File: src/rtl/booth2_issue_ctrl.sv
// Operand FIFO, one-at-a-time issue to the booth2 sequential multiplier, in-order result stream.
// Optional macro BOOTH2_ZERO_BYPASS_EN: ops with a zero operand complete without a multiply.
module booth2_issue_ctrl #(
  parameter int unsigned DEPTH   = 4,
  parameter int unsigned TIMEOUT = 32
) (
  input  logic        clk,
  input  logic        rst,
  input  logic        in_valid,
  output logic        in_ready,
  input  logic [15:0] in_x,
  input  logic [15:0] in_y,
  output logic        mul_start,
  output logic [15:0] mul_x,
  output logic [15:0] mul_y,
  input  logic        mul_busy,
  input  logic [31:0] mul_z,
  output logic        out_valid,
  input  logic        out_ready,
  output logic [31:0] out_z,
  output logic [15:0] out_x,
  output logic [15:0] out_y,
  output logic        out_err
);

  localparam int unsigned AW = $clog2(DEPTH);
  localparam int unsigned CW = $clog2(TIMEOUT + 1);

  localparam logic [2:0] S_IDLE      = 3'd0;
  localparam logic [2:0] S_START     = 3'd1;
  localparam logic [2:0] S_WAIT_BUSY = 3'd2;
  localparam logic [2:0] S_RUN       = 3'd3;
  localparam logic [2:0] S_DONE      = 3'd4;

`ifdef BOOTH2_ZERO_BYPASS_EN
  localparam bit ZERO_BYPASS = 1'b1;
`else
  localparam bit ZERO_BYPASS = 1'b0;
`endif

  logic [15:0]   mem_x [DEPTH];
  logic [15:0]   mem_y [DEPTH];
  logic [AW:0]   wr_ptr;
  logic [AW:0]   rd_ptr;
  logic          full;
  logic          empty;
  logic          push;
  logic          pop;
  logic [15:0]   head_x;
  logic [15:0]   head_y;
  logic [2:0]    state;
  logic [CW-1:0] tmo_cnt;
  logic          tmo_hit;

  assign empty     = (wr_ptr == rd_ptr);
  assign full      = (wr_ptr[AW] != rd_ptr[AW]) && (wr_ptr[AW-1:0] == rd_ptr[AW-1:0]);
  assign in_ready  = ~full;
  assign push      = in_valid & ~full;
  assign pop       = (state == S_IDLE) & ~empty & ~out_valid;
  assign head_x    = mem_x[rd_ptr[AW-1:0]];
  assign head_y    = mem_y[rd_ptr[AW-1:0]];
  assign mul_start = (state == S_START);
  assign tmo_hit   = (tmo_cnt >= CW'(TIMEOUT - 1));

  always_ff @(posedge clk) begin
    if (push) begin
      mem_x[wr_ptr[AW-1:0]] <= in_x;
      mem_y[wr_ptr[AW-1:0]] <= in_y;
    end
  end

  always_ff @(posedge clk) begin
    if (rst) begin
      wr_ptr <= '0;
      rd_ptr <= '0;
    end else begin
      if (push) wr_ptr <= wr_ptr + 1'b1;
      if (pop)  rd_ptr <= rd_ptr + 1'b1;
    end
  end

  always_ff @(posedge clk) begin
    if (rst) begin
      state     <= S_IDLE;
      tmo_cnt   <= '0;
      mul_x     <= '0;
      mul_y     <= '0;
      out_valid <= 1'b0;
      out_z     <= '0;
      out_x     <= '0;
      out_y     <= '0;
      out_err   <= 1'b0;
    end else begin
      unique case (state)
        S_IDLE: begin
          if (pop) begin
            mul_x <= head_x;
            mul_y <= head_y;
            if (ZERO_BYPASS && (head_x == '0 || head_y == '0)) begin
              out_z     <= '0;
              out_err   <= 1'b0;
              out_x     <= head_x;
              out_y     <= head_y;
              out_valid <= 1'b1;
              state     <= S_DONE;
            end else begin
              state <= S_START;
            end
          end
        end
        S_START: begin
          tmo_cnt <= '0;
          state   <= S_WAIT_BUSY;
        end
        // WAIT_BUSY and RUN share one timeout counter; completion wins over timeout, timeout over WAIT->RUN.
        S_WAIT_BUSY, S_RUN: begin
          if (state == S_RUN && !mul_busy) begin
            out_z     <= mul_z;
            out_err   <= 1'b0;
            out_x     <= mul_x;
            out_y     <= mul_y;
            out_valid <= 1'b1;
            state     <= S_DONE;
          end else if (tmo_hit) begin
            out_z     <= '0;
            out_err   <= 1'b1;
            out_x     <= mul_x;
            out_y     <= mul_y;
            out_valid <= 1'b1;
            state     <= S_DONE;
          end else begin
            tmo_cnt <= tmo_cnt + 1'b1;
            if (mul_busy) state <= S_RUN;
          end
        end
        S_DONE: begin
          if (out_ready) begin
            out_valid <= 1'b0;
            state     <= S_IDLE;
          end
        end
        default: state <= S_IDLE;
      endcase
    end
  end

endmodule

File: config.mk
export PLATFORM = ihp-sg13g2
export DESIGN_NAME = booth2_issue_ctrl
export DESIGN_NICKNAME = d
export VERILOG_FILES = /design/src/rtl/booth2_issue_ctrl.sv
export SDC_FILE = /design/constraint.sdc
export NUM_CORES = 1
export LEC_CHECK = 0
export BUFFER_PORTS_ARGS = -buffer_cell sg13g2_buf_2
export CAP_MARGIN = 20
export CORE_UTILIZATION = 50
export CTS_BUF_LIST = sg13g2_buf_4
export DETAILED_ROUTE_END_ITERATION = 10
export GPL_TIMING_DRIVEN = 1
export HOLD_SLACK_MARGIN = 0.02
export PLACE_DENSITY = 0.79
export SYNTH_ARGS = -nofsm -noshare
export SYNTH_HDL_FRONTEND = slang
export SYNTH_SLANG_ARGS = --single-unit
export TNS_END_PERCENT = 50
File: constraint.sdc
create_clock -name clk -period 1.4 [get_ports clk]
set_input_delay 0.21 -clock clk [delete_from_list [all_inputs] [get_ports clk]]
set_output_delay 0.21 -clock clk [all_outputs]
set_load 0.005 [all_outputs]
# Word-level counts from Yosys, hierarchy flattened
# Memory sizes are Yosys's and may differ from the RTL's. A register that Yosys moved wholly into a read port is not among the register bits.
# Index checks and enable logic that the tools add are counted.
# op_classes
add_sub_neg	3
n_lt_le_gt_ge	1
n_eq_ne	13
n_mux	22
bitwise	6
reduce_logical	13
# ops
operator	n
16-bit two-way mux	4
32-bit two-way mux	2
3-bit two-way mux	5
6-bit two-way mux	2
3-bit one-hot mux with 4 select lines	1
6-bit one-hot mux with 2 select lines	1
3-bit AND reduction	3
2-bit inequality test, second input constant	4
3-bit by 1-bit adder with 3-bit output, second input constant	2
6-bit by 1-bit adder with 6-bit output, second input constant	1
3-bit by 2-bit == test with 1-bit output, second input constant	2
6-bit by 5-bit >= comparator with 1-bit output, second input constant	1
1-bit two-way mux	6
2-bit nonzero test	3
4-bit inequality test, second input constant	1
2-bit AND reduction	2
1-bit bitwise AND	3
3-bit by 1-bit == test with 1-bit output, second input constant	1
3-bit == test	1
3-bit == test, second input constant	1
3-bit logical NOT	1
3-bit inequality test, second input constant	1
1-bit inverter	3
2-bit == test	1
other kinds (5)	6
# word_totals
ff_bits	81
ram_bits	128
input_bits	69
output_inout_bits	100
elab_cells	69
n_memories	2
# mem_list
name	words	word_bits	rd	rd_ports_with_merged_regs	write_ports	line	text
mem_x	4	16	1	1	1	41	logic [15:0] mem_x [DEPTH];
mem_y	4	16	1	1	1	42	logic [15:0] mem_y [DEPTH];

# Logic depth before layout (Yosys ltp)
# Gate-level depths: netlist of the first run.
# logic_depth
ltp_word	6
depth_mapped	10

# Least setup slack after synthesis of the first run
# Ideal clock, no wire load.
# synth_path
kind	reg-to-reg
start	register rd_ptr[0]
end	memory mem_x[0][0]
setup_ns	0.122
arrival_ns	1.136
t_required_ns	1.278
setup_slack_ns	0.143
path_stages_with_launch	9
synth_period_minus_slack_ns	1.257
cell_sequence	dfrbpq_1 buf_16 xnor2_1 nand3b_1 buf_4 nand2_2 nor3_2 buf_8 mux2_1
# synth_via
elab_chain_cells	6
# synth_rtl
item	line	text
start, declared	44	logic [AW:0] rd_ptr;
start signal, assigned	78	if (pop) rd_ptr <= rd_ptr + 1'b1;
2-bit == test	56	assign full = (wr_ptr[AW] != rd_ptr[AW]) && (wr_ptr[AW-1:0] == rd_ptr[AW-1:0]);
1-bit logical AND	56	
1-bit inverter	--	
net in_ready	10	output logic in_ready,
1-bit bitwise AND	58	assign push = in_valid & ~full;
1-bit two-way mux	66	if (push) begin
1-bit two-way mux (implied by the code)	67	mem_x[wr_ptr[AW-1:0]] <= in_x;
end, declared	41	
# The timed path passes the listed nets, and every way through them passes these cells.

# Worst setup path in the final report of the first run
# layout_path
start	register rd_ptr[2]
end	output in_ready
# layout_via
elab_chain_cells	3
# layout_rtl
item	line	text
1-bit inequality test	56	
1-bit logical AND	56	
1-bit inverter	57	assign in_ready = ~full;
end, declared	10	
# Every way passes these cells.

==> results of run 1 <==
-- path summary, 6_finish.rpt --
| check | slack [ps] | endpoint | depth (start not counted) | start |
|---|---|---|---|---|
| worst max-delay path | 70 | in_ready | 4 | rd_ptr[2] |
| worst min-delay path | 50 | out_z[20] | 3 | mul_z[20] |
| worst max register to register | 80 | out_z[17] | 7 | tmo_cnt[2] |
| worst min register to register | 290 | tmo_cnt[4] | 2 | tmo_cnt[4] |
-- final cells by class --
cell class                      count  area share
Multi-Input combinational cell    492       0.262
Sequential cell                   241       0.483
Clock inverter                     21     0.00504
Clock buffer                       57      0.0338
Timing Repair Buffer              331       0.142
Tie cell                          241      0.0715
Inverter                           10     0.00223
-- sequential cells by signal, indices dropped and copies added, names as in the netlist, 6 cells and up --
| signal | flops |
|---|---|
| mem_x | 64 |
| mul_x | 16 |
| out_x | 16 |
| out_y | 16 |
| out_z | 32 |
| tmo_cnt | 6 |
| mul_y | 16 |
| mem_y | 64 |
-- worst max-delay path: stages, from the launching register on --
cell      delay, ps
dfrbpq_2        190
xnor2_1         100
nand3b_1        220
buf_2           140
buf_2            80
-- synthesized netlist by cell type (2+ instances only) --
master	instances	share of area
buf_8	12	0.015
nand3b_1	2	0.0013
a22oi_1	32	0.018
nor3_1	3	0.0014
o21ai_1	3	0.0014
dfrbpq_1	241	0.62
buf_1	29	0.011
nand2b_1	2	0.00095
nor2b_1	5	0.0024
mux2_1	129	0.12
nor3_2	4	0.0034
mux4_1	32	0.064
a221oi_1	2	0.0015
nand3_1	5	0.0024
inv_1	10	0.0029
xnor2_1	6	0.0046
buf_16	2	0.0048
a21oi_1	75	0.036
buf_2	13	0.0062
nand2_1	132	0.050
or2_1	3	0.0014
and2_1	5	0.0024
nor2_1	44	0.017
buf_4	7	0.0053
-- placed cells by master, fill, tap and decap left out, types with 32 or more instances in the layout --
cell	instances
dfrbpq_1	237
buf_1	69
nor2_1	44
buf_2	188
mux4_1	32
nand2_1	132
a22oi_1	32
buf_4	67
dlygate4sd3_1	52
a21oi_1	75
mux2_1	129
tiehi	241
-- kinds of logic (layout without fill, tap and decap cells) --
kind of cell              Yosys count  after routing  synth area share
xor gates and xnor gates            7              7           0.00533
muxes                             161            161             0.187
DFF                               241            241             0.619
other                               1            241          0.000380
AOI/OAI and AO/OA                 112            112            0.0568
and+or+nand+nor                   212            212            0.0870
buffers and inverters              73            419            0.0450
-- metrics by stage --
| step | std cells | worst slack [ps] |
|---|---|---|
| floorplan | 1047 | 143 |
| finish | 1393 | 70.9 |
| global route | 1393 | -44.2 |
| CTS | 1364 | 20.7 |
| detailed placement | 1254 | -20.5 |
| global placement | 1254 | 24.8 |
-- layer usage --
layer / vias up / GRT usage
Metal1: 3960 / -
Metal5: - / 0
Metal4: 0 / 0.000991
Metal2: 3276 / 0.217
Metal3: 109 / 0.145
-- power by group through the flow --
| stage | Combinational, mW | Clock, mW | Sequential (mW) |
|---|---|---|---|
| 2_1_floorplan | 2.48 | 0 | 12.1 |
| 3_3_place_gp | 3.36 | 0 | 12.4 |
| 3_5_place_dp | 3.44 | 0 | 12.4 |
| 4_1_cts | 3.51 | 3.24 | 12.3 |
| 5_1_grt | 3.89 | 3.53 | 12.4 |
| 6_report | 3.55 | 3.20 | 12.3 |
-- what timing repair did --
| action | in CTS | in global routing |
|---|---|---|
| pin swaps | 1 | 5 |
| setup buffers | 4 | 5 |
| hold endpoints to repair | 28 | 53 |
| hold buffers | 28 | 24 |
| setup endpoints to repair | 29 | 43 |
| resized for setup | 0 | 14 |
==> impl_metrics.json, run 1 <==
{
  "vdd_ir_drop_max_v": 0.0180,
  "worst_ep_required_time_ps": 1190,
  "p_leak_nw": 980,
  "ys_warn_count": 1,
  "drv_cap": 0,
  "clkSinkCount": 241,
  "num-fill-cells": 1738,
  "cts_htree_levels": 3,
  "worstSetupPathType": "reg2out",
  "antenna_found_initial": 0,
  "grt_max_degree": 9,
  "dpl-instance-area_um2": 22500,
  "post-route-cell-area_um2": 24500,
  "slew_headroom": 0.850,
  "synth.cell_area_um2": 19100,
  "dr.first_iter.drc_count": 401,
  "powerDensity_nw_per_um2": 778,
  "syn_inst": 807,
  "clockPowerShare": 0.168,
  "routed.top_layer": "Metal4",
  "rows": 51,
  "worst_ep_arrival_time_ps": 1120,
  "power_mw": 19.0,
  "hp-class": "in2reg",
  "grt_usage": 0.0890,
  "whs_ps": 51.7,
  "status": "complete, no violations",
  "tns_ps": 0,
  "drcViolationCount": 0,
  "p_int_mw": 15.2,
  "setup_viol_count_final": 0,
  "route.metal3.wl_mm": 16.5,
  "period_share": 0.949,
  "post_synth.cell_area_avg_um2": 23.6,
  "drive_gt1_frac": 0.203,
  "wl_metal4_um": 531,
  "seq_area_um2": 11800,
  "drtAntennaViolNets": 0,
  "wirelength_metal2_mm": 19.5,
  "finalNetCount": 1436,
  "ios": 169,
  "final_core_util": 0.651,
  "cts_tree": "done",
  "grt-ovfl-total": 0,
  "comb_power_share": 0.187,
  "vias": 7345,
  "rsz0062_at_grt": "true",
  "grt_pass1_vias": 7903,
  "synth.distinct_cells": 33,
  "hpwl_mm": 27.5,
  "num_antenna_cells": 0,
  "via_per_inst": 5.27,
  "synth_ff_type": "dfrbpq_1",
  "crit_path_end_kind": "output pin",
  "die_height_um": 230,
  "routed_wl_mm": 36.6,
  "switching_share": 0.203,
  "min_period_ps": 1330,
  "core-area_um2": 37600,
  "slew_violations": 0,
  "finalClockSkew_ps": 16.3,
  "portBuffers": 168,
  "synth-seq-area-share": 0.619,
  "start_kind": "register",
  "dr.pass1.iters": 4,
  "drv_fanout": 0,
  "clk_latency_ps": 390,
  "sequentialPowerShare": 0.645,
  "cts_buffers": 50,
  "tap_cells": 0,
  "synth_seq_cells": 241,
  "clockBufferDepth": 3,
  "fp.dieArea_um2": 53100,
  "area_growth_pct": 28.2,
  "tightest_slew_ps": 375,
  "dieWidth_um": 230,
  "gp_congestion": 0.490,
  "switchingPower_mw": 3.86,
  "crit_fanout": 4,
  "wire_per_inst_um": 26.2,
  "fmax_ghz": 0.752,
  "finalHoldViolCount": 0,
  "multi_input_area_um2": 6410,
  "clkSlewWorstSetupHoldPaths_ps": 40,
  "start_util": 0.508,
  "cts_root_buffer": "buf_4",
  "grt_first_pass_wirelength_mm": 54.9
}
Note: power is estimated with default switching activity, not from simulation.
==> inputs of run 2 (changes only) <==
==> constraint.sdc (replaced) <==
create_clock -name clk -period 1.4 [get_ports clk]
set_input_delay 0.14 -clock clk [delete_from_list [all_inputs] [get_ports clk]]
set_output_delay 0.14 -clock clk [all_outputs]
set_load 0.005 [all_outputs]
==> impl_metrics.json, run 2 (synthesized netlist as in run 1, its figures left out) <==
{
  "die_height_um": 230,
  "grt_first_pass_wirelength_mm": 56.3,
  "tightest_slew_ps": 328,
  "r2r_setup_slack_ps": 70,
  "start_kind": "register",
  "slew_headroom": 0.869,
  "via_per_inst": 5.29,
  "slew_violations": 0,
  "vdd_ir_drop_max_v": 0.0144,
  "clk_latency_ps": 390,
  "final_core_util": 0.657,
  "worstHoldPathCells": 5,
  "hpwl_mm": 27.2,
  "fp.dieArea_um2": 53100,
  "clockBufferDepth": 3,
  "period_share": 0.951,
  "gp_congestion": 0.493,
  "fin_cells": 1403,
  "clkSinkCount": 241,
  "rows": 51,
  "switching_share": 0.203,
  "min_period_ps": 1330,
  "ios": 169,
  "hp-class": "in2reg",
  "worst_ep_required_time_ps": 1650,
  "grt_usage": 0.0911,
  "regToRegStartpoint": "rd_ptr[0]",
  "rsz0062_at_grt": "false",
  "dr.pass1.iters": 4,
  "layout_common_cells": "241 x dfrbpq_1, 241 x tiehi, 187 x buf_2",
  "p_leak_nw": 965,
  "drive_gt1_frac": 0.201,
  "worst_ep_arrival_time_ps": 1580,
  "num_antenna_cells": 0,
  "switchingPower_mw": 3.87,
  "min_to": "wr_ptr[0]",
  "tap_cells": 0,
  "finalNetCount": 1444,
  "routed_wl_mm": 36.9,
  "post-route-cell-area_um2": 24700,
  "status": "complete, no violations",
  "start_util": 0.508,
  "clkSlewWorstSetupHoldPaths_ps": 40,
  "drv_cap": 0,
  "drv_fanout": 0,
  "whs_ps": 124,
  "setup.worst_path.start": "rd_ptr[0]",
  "cts_buffers": 51,
  "finalHoldViolCount": 0,
  "clockPowerShare": 0.169,
  "route.metal3.wl_mm": 16.7,
  "hp-start": "in_valid",
  "p_int_mw": 15.2,
  "dieWidth_um": 230,
  "dr.first_iter.drc_count": 374,
  "wirelength_metal2_mm": 19.8,
  "grt_max_degree": 9,
  "dpl-instance-area_um2": 22500,
  "cts_root_buffer": "buf_4",
  "finalClockSkew_ps": 16.9,
  "core-area_um2": 37600,
  "power_mw": 19.1,
  "portBuffers": 168,
  "setup_viol_count_final": 0,
  "cts_htree_levels": 3,
  "place_inst": 1250,
  "wire_per_inst_um": 26.3,
  "wl_metal4_um": 451,
  "r2r-end": "mul_x[15]",
  "vias": 7428,
  "grt-ovfl-total": 0,
  "cts_tree": "done",
  "worstSetupPathType": "reg2reg",
  "grt_pass1_vias": 8088,
  "crit_path_end_kind": "register",
  "crit_fanout": 8,
  "drcViolationCount": 0,
  "fmax_ghz": 0.751,
  "area_growth_pct": 29.3,
  "powerDensity_nw_per_um2": 773,
  "r2r_cells": 5,
  "sequentialPowerShare": 0.643,
  "comb_power_share": 0.188,
  "drtAntennaViolNets": 0,
  "antenna_found_initial": 0,
  "num-fill-cells": 1749
}
run 2: changes by cell type in the layout (fill, tap and decap cells not counted), moves of 2 or more:
cell           previous run  this run
buf_1                    69        63
dfrbpq_1                237       241
dfrbpq_2                  4         0
dlygate4sd3_1            52        67
inv_2                     5         7
run 2: metal layers:
| layer | global-route usage | vias to the layer above | part of all wire |
|---|---|---|---|
| Metal5 | 0 | - | 0.000054 |
| Metal2 | 0.224 | 3356 | 0.54 |
| Metal1 | - | 3969 | - |
| Metal4 | 0 | 2 | 0.012 |
| Metal3 | 0.148 | 101 | 0.45 |
run 2: timing repair:
item,4_1_cts,5_1_grt
pin swaps,1,2
hold buffers,67,0
setup buffers,2,3
resized for setup,0,3
endpoints found under the setup margin,28,50
hold endpoints to repair,166,0
run 2: metrics by stage:
stage               setup WS [ps]  TNS [ps]
floorplan                     143         0
global placement             9.42         0
detailed placement          -14.8     -70.0
CTS                         0.921         0
global route                 3.14         0
finish                       68.7         0
run 2: layout make-up:
class | count | area, um2 | area share
sequential | 241 | 11800 | 0.479
multi-input combinational | 492 | 6420 | 0.260
timing repair buffer | 338 | 3660 | 0.148
tie | 241 | 1750 | 0.0709
clock buffer | 57 | 827 | 0.0335
clock inverter | 24 | 149 | 0.00603
inverter | 10 | 54.4 | 0.00221
run 2: worst max path at each step:
stage | to | slack, ps
finish | mul_x[15] | 70
global route | mul_x[15] | 3
CTS | out_x[2] | 0.9
detailed placement | mem_y[2][9] | -10
global placement | mem_x[2][0] | 9
floorplan | mem_x[0][0] | 140
run 2: critical path, stage by stage (launching register included):
cell      delay, ps
dfrbpq_1        200
buf_1           240
buf_1           340
mux4_1          320
nand2_1          50
a21oi_1          60
run 2: power groups by stage:
stage / logic, mW / registers, mW / clock network, mW
after floorplan: 2.48 / 12.1 / 0
after global placement: 3.36 / 12.4 / 0
after detailed placement: 3.44 / 12.4 / 0
after CTS: 3.57 / 12.3 / 3.25
after global routing: 3.90 / 12.4 / 3.54
final: 3.59 / 12.3 / 3.22
==> inputs of run 3 (changes only) <==
--- a/config.mk
+++ b/config.mk
@@ -11,2 +11,3 @@
 export CTS_BUF_LIST = sg13g2_buf_4
+export CTS_CLUSTER_SIZE = 7
 export DETAILED_ROUTE_END_ITERATION = 10
@@ -15,2 +16,3 @@
 export PLACE_DENSITY = 0.79
+export REMOVE_ABC_BUFFERS = 1
 export SYNTH_ARGS = -nofsm -noshare
--- a/constraint.sdc
+++ b/constraint.sdc
@@ -3,2 +3,2 @@
 set_output_delay 0.14 -clock clk [all_outputs]
-set_load 0.005 [all_outputs]
+set_load 0.05 [all_outputs]
==> impl_metrics.json, run 3 (synthesized netlist as in run 1, its figures left out) <==
{
  "clkSlewWorstSetupHoldPaths_ps": 40,
  "tns_ps": 0,
  "start_util": 0.508,
  "clockPowerShare": 0.163,
  "comb_power_share": 0.216,
  "max_stage_delay_ps": 250,
  "routed_wl_mm": 36.6,
  "num_antenna_cells": 0,
  "drtAntennaViolNets": 0,
  "dieWidth_um": 230,
  "slew_violations": 0,
  "drive_gt1_frac": 0.201,
  "status": "complete, no violations",
  "period_share": 0.923,
  "r2r_cells": 7,
  "worst_ep_arrival_time_ps": 1560,
  "setup_slack_ps": 108,
  "whs_ps": 143,
  "multi_input_area_um2": 6410,
  "crit_path_end_kind": "register",
  "tap_cells": 0,
  "finalHoldViolCount": 0,
  "crit_fanout": 7,
  "grt_pass1_vias": 7861,
  "vias": 7423,
  "timing.critical_path.buf_inv": 2,
  "p_leak_nw": 976,
  "portBuffers": 168,
  "fp.dieArea_um2": 53100,
  "core-area_um2": 37600,
  "worstSetupPathType": "reg2reg",
  "finalClockSkew_ps": 14.0,
  "crit_cells": 7,
  "worstHoldPathCells": 5,
  "switchingPower_mw": 4.45,
  "finalNetCount": 1443,
  "crit_slowest_cell": "dfrbpq_1",
  "gp_congestion": 0.491,
  "place_ws_ps": 13.4,
  "critical_path.cell_chain": "and3_2 -> a221oi_1 -> or2_2 -> buf_8 -> buf_1 -> a22oi_1 -> nor2_1",
  "cts_root_buffer": "buf_4",
  "area_growth_pct": 29.2,
  "wire_per_inst_um": 26.1,
  "clk_latency_ps": 390,
  "hpwl_mm": 26.5,
  "clockBufferDepth": 3,
  "ios": 169,
  "seq_area_um2": 11800,
  "p_int_mw": 15.3,
  "num-fill-cells": 1712,
  "worst_ep_required_time_ps": 1670,
  "sequentialPowerShare": 0.621,
  "dr.pass1.iters": 4,
  "powerDensity_nw_per_um2": 801,
  "clkSinkCount": 241,
  "dr.first_iter.drc_count": 302,
  "fmax_ghz": 0.774,
  "grt_usage": 0.0893,
  "rsz0062_at_grt": "true",
  "crit_family": "simple AND/OR/NAND/NOR gates",
  "cts_tree": "done",
  "min_period_ps": 1290,
  "vdd_ir_drop_max_v": 0.0138,
  "tightest_slew_ps": 396,
  "grt-ovfl-total": 0,
  "grt_first_pass_wirelength_mm": 55.4,
  "drv_cap": 0,
  "slew_headroom": 0.842,
  "via_per_inst": 5.29,
  "setup_viol_count_final": 0,
  "rows": 51,
  "drv_fanout": 0,
  "drcViolationCount": 0,
  "antenna_found_initial": 0,
  "start_kind": "register",
  "cts_buffers": 51,
  "hp-class": "in2reg",
  "switching_share": 0.226,
  "layout_common_cells": "241 x dfrbpq_1, 241 x tiehi, 188 x buf_2",
  "cts_htree_levels": 3,
  "die_height_um": 230,
  "grt_max_degree": 9
}
## run 3: cell count changes in the layout (fill, tap and decap cells not counted), sizes merged
cell	before	now
buf	328	327
## run 3: metrics by stage
step	utilization	instance area (um2)	total power, mW	cells
2_1_floorplan	-	20000	15.1	984
3_3_place_gp	0.599	22500	16.4	1250
3_5_place_dp	0.599	22500	16.5	1250
4_1_cts	0.654	24600	19.8	1399
5_1_grt	0.656	24600	20.5	1402
6_report	0.656	24600	19.7	1402
## run 3: timing repair
| action | 4_1_cts | 5_1_grt |
|---|---|---|
| hold endpoints to repair | 164 | 0 |
| setup buffers | 1 | 3 |
| endpoints found under the setup margin | 1 | 76 |
| pin swaps | 1 | 1 |
| gates resized for setup | 0 | 12 |
| hold buffers | 67 | 0 |
## run 3: worst min-delay path: cells and delay by family
family,cells,cell delay [ps]
buffers and inverters,2,170
XOR/XNOR,1,100
AND/OR/NAND/NOR,2,80
## run 3: cell type report
type	instances	share of cell area
tie	241	0.0710
inverter	10	0.00221
multi-input combinational	492	0.260
timing repair buffer	337	0.148
clock buffer	57	0.0336
sequential	241	0.479
clock inverter	24	0.00596
## run 3: per-layer routing
layer   routed length [um]  part of all wire  vias to the layer above  global-route usage
Metal1                   -                 -                     3970                   -
Metal2               19300              0.53                     3350               0.219
Metal4                 546             0.015                        4            0.000661
Metal5                  11           0.00030                        -                   0
Metal3               16700              0.46                       99               0.145
## run 3: final timing paths
kind,start,to,slack [ps]
max reg2reg,tmo_cnt[0],out_z[16],110
max,tmo_cnt[0],out_z[16],110
min,in_valid,wr_ptr[0],140
min reg2reg,out_x[7],out_x[7],300
## run 3: power by group through the flow
| stage | Sequential (mW) | Clock, mW | Combinational, mW |
|---|---|---|---|
| after floorplan | 12.9 | 0 | 2.23 |
| after CTS | 12.3 | 3.25 | 4.28 |
| final | 12.3 | 3.22 | 4.27 |
| after global routing | 12.4 | 3.55 | 4.58 |
| after global placement | 12.3 | 0 | 4.08 |
| after detailed placement | 12.4 | 0 | 4.13 |
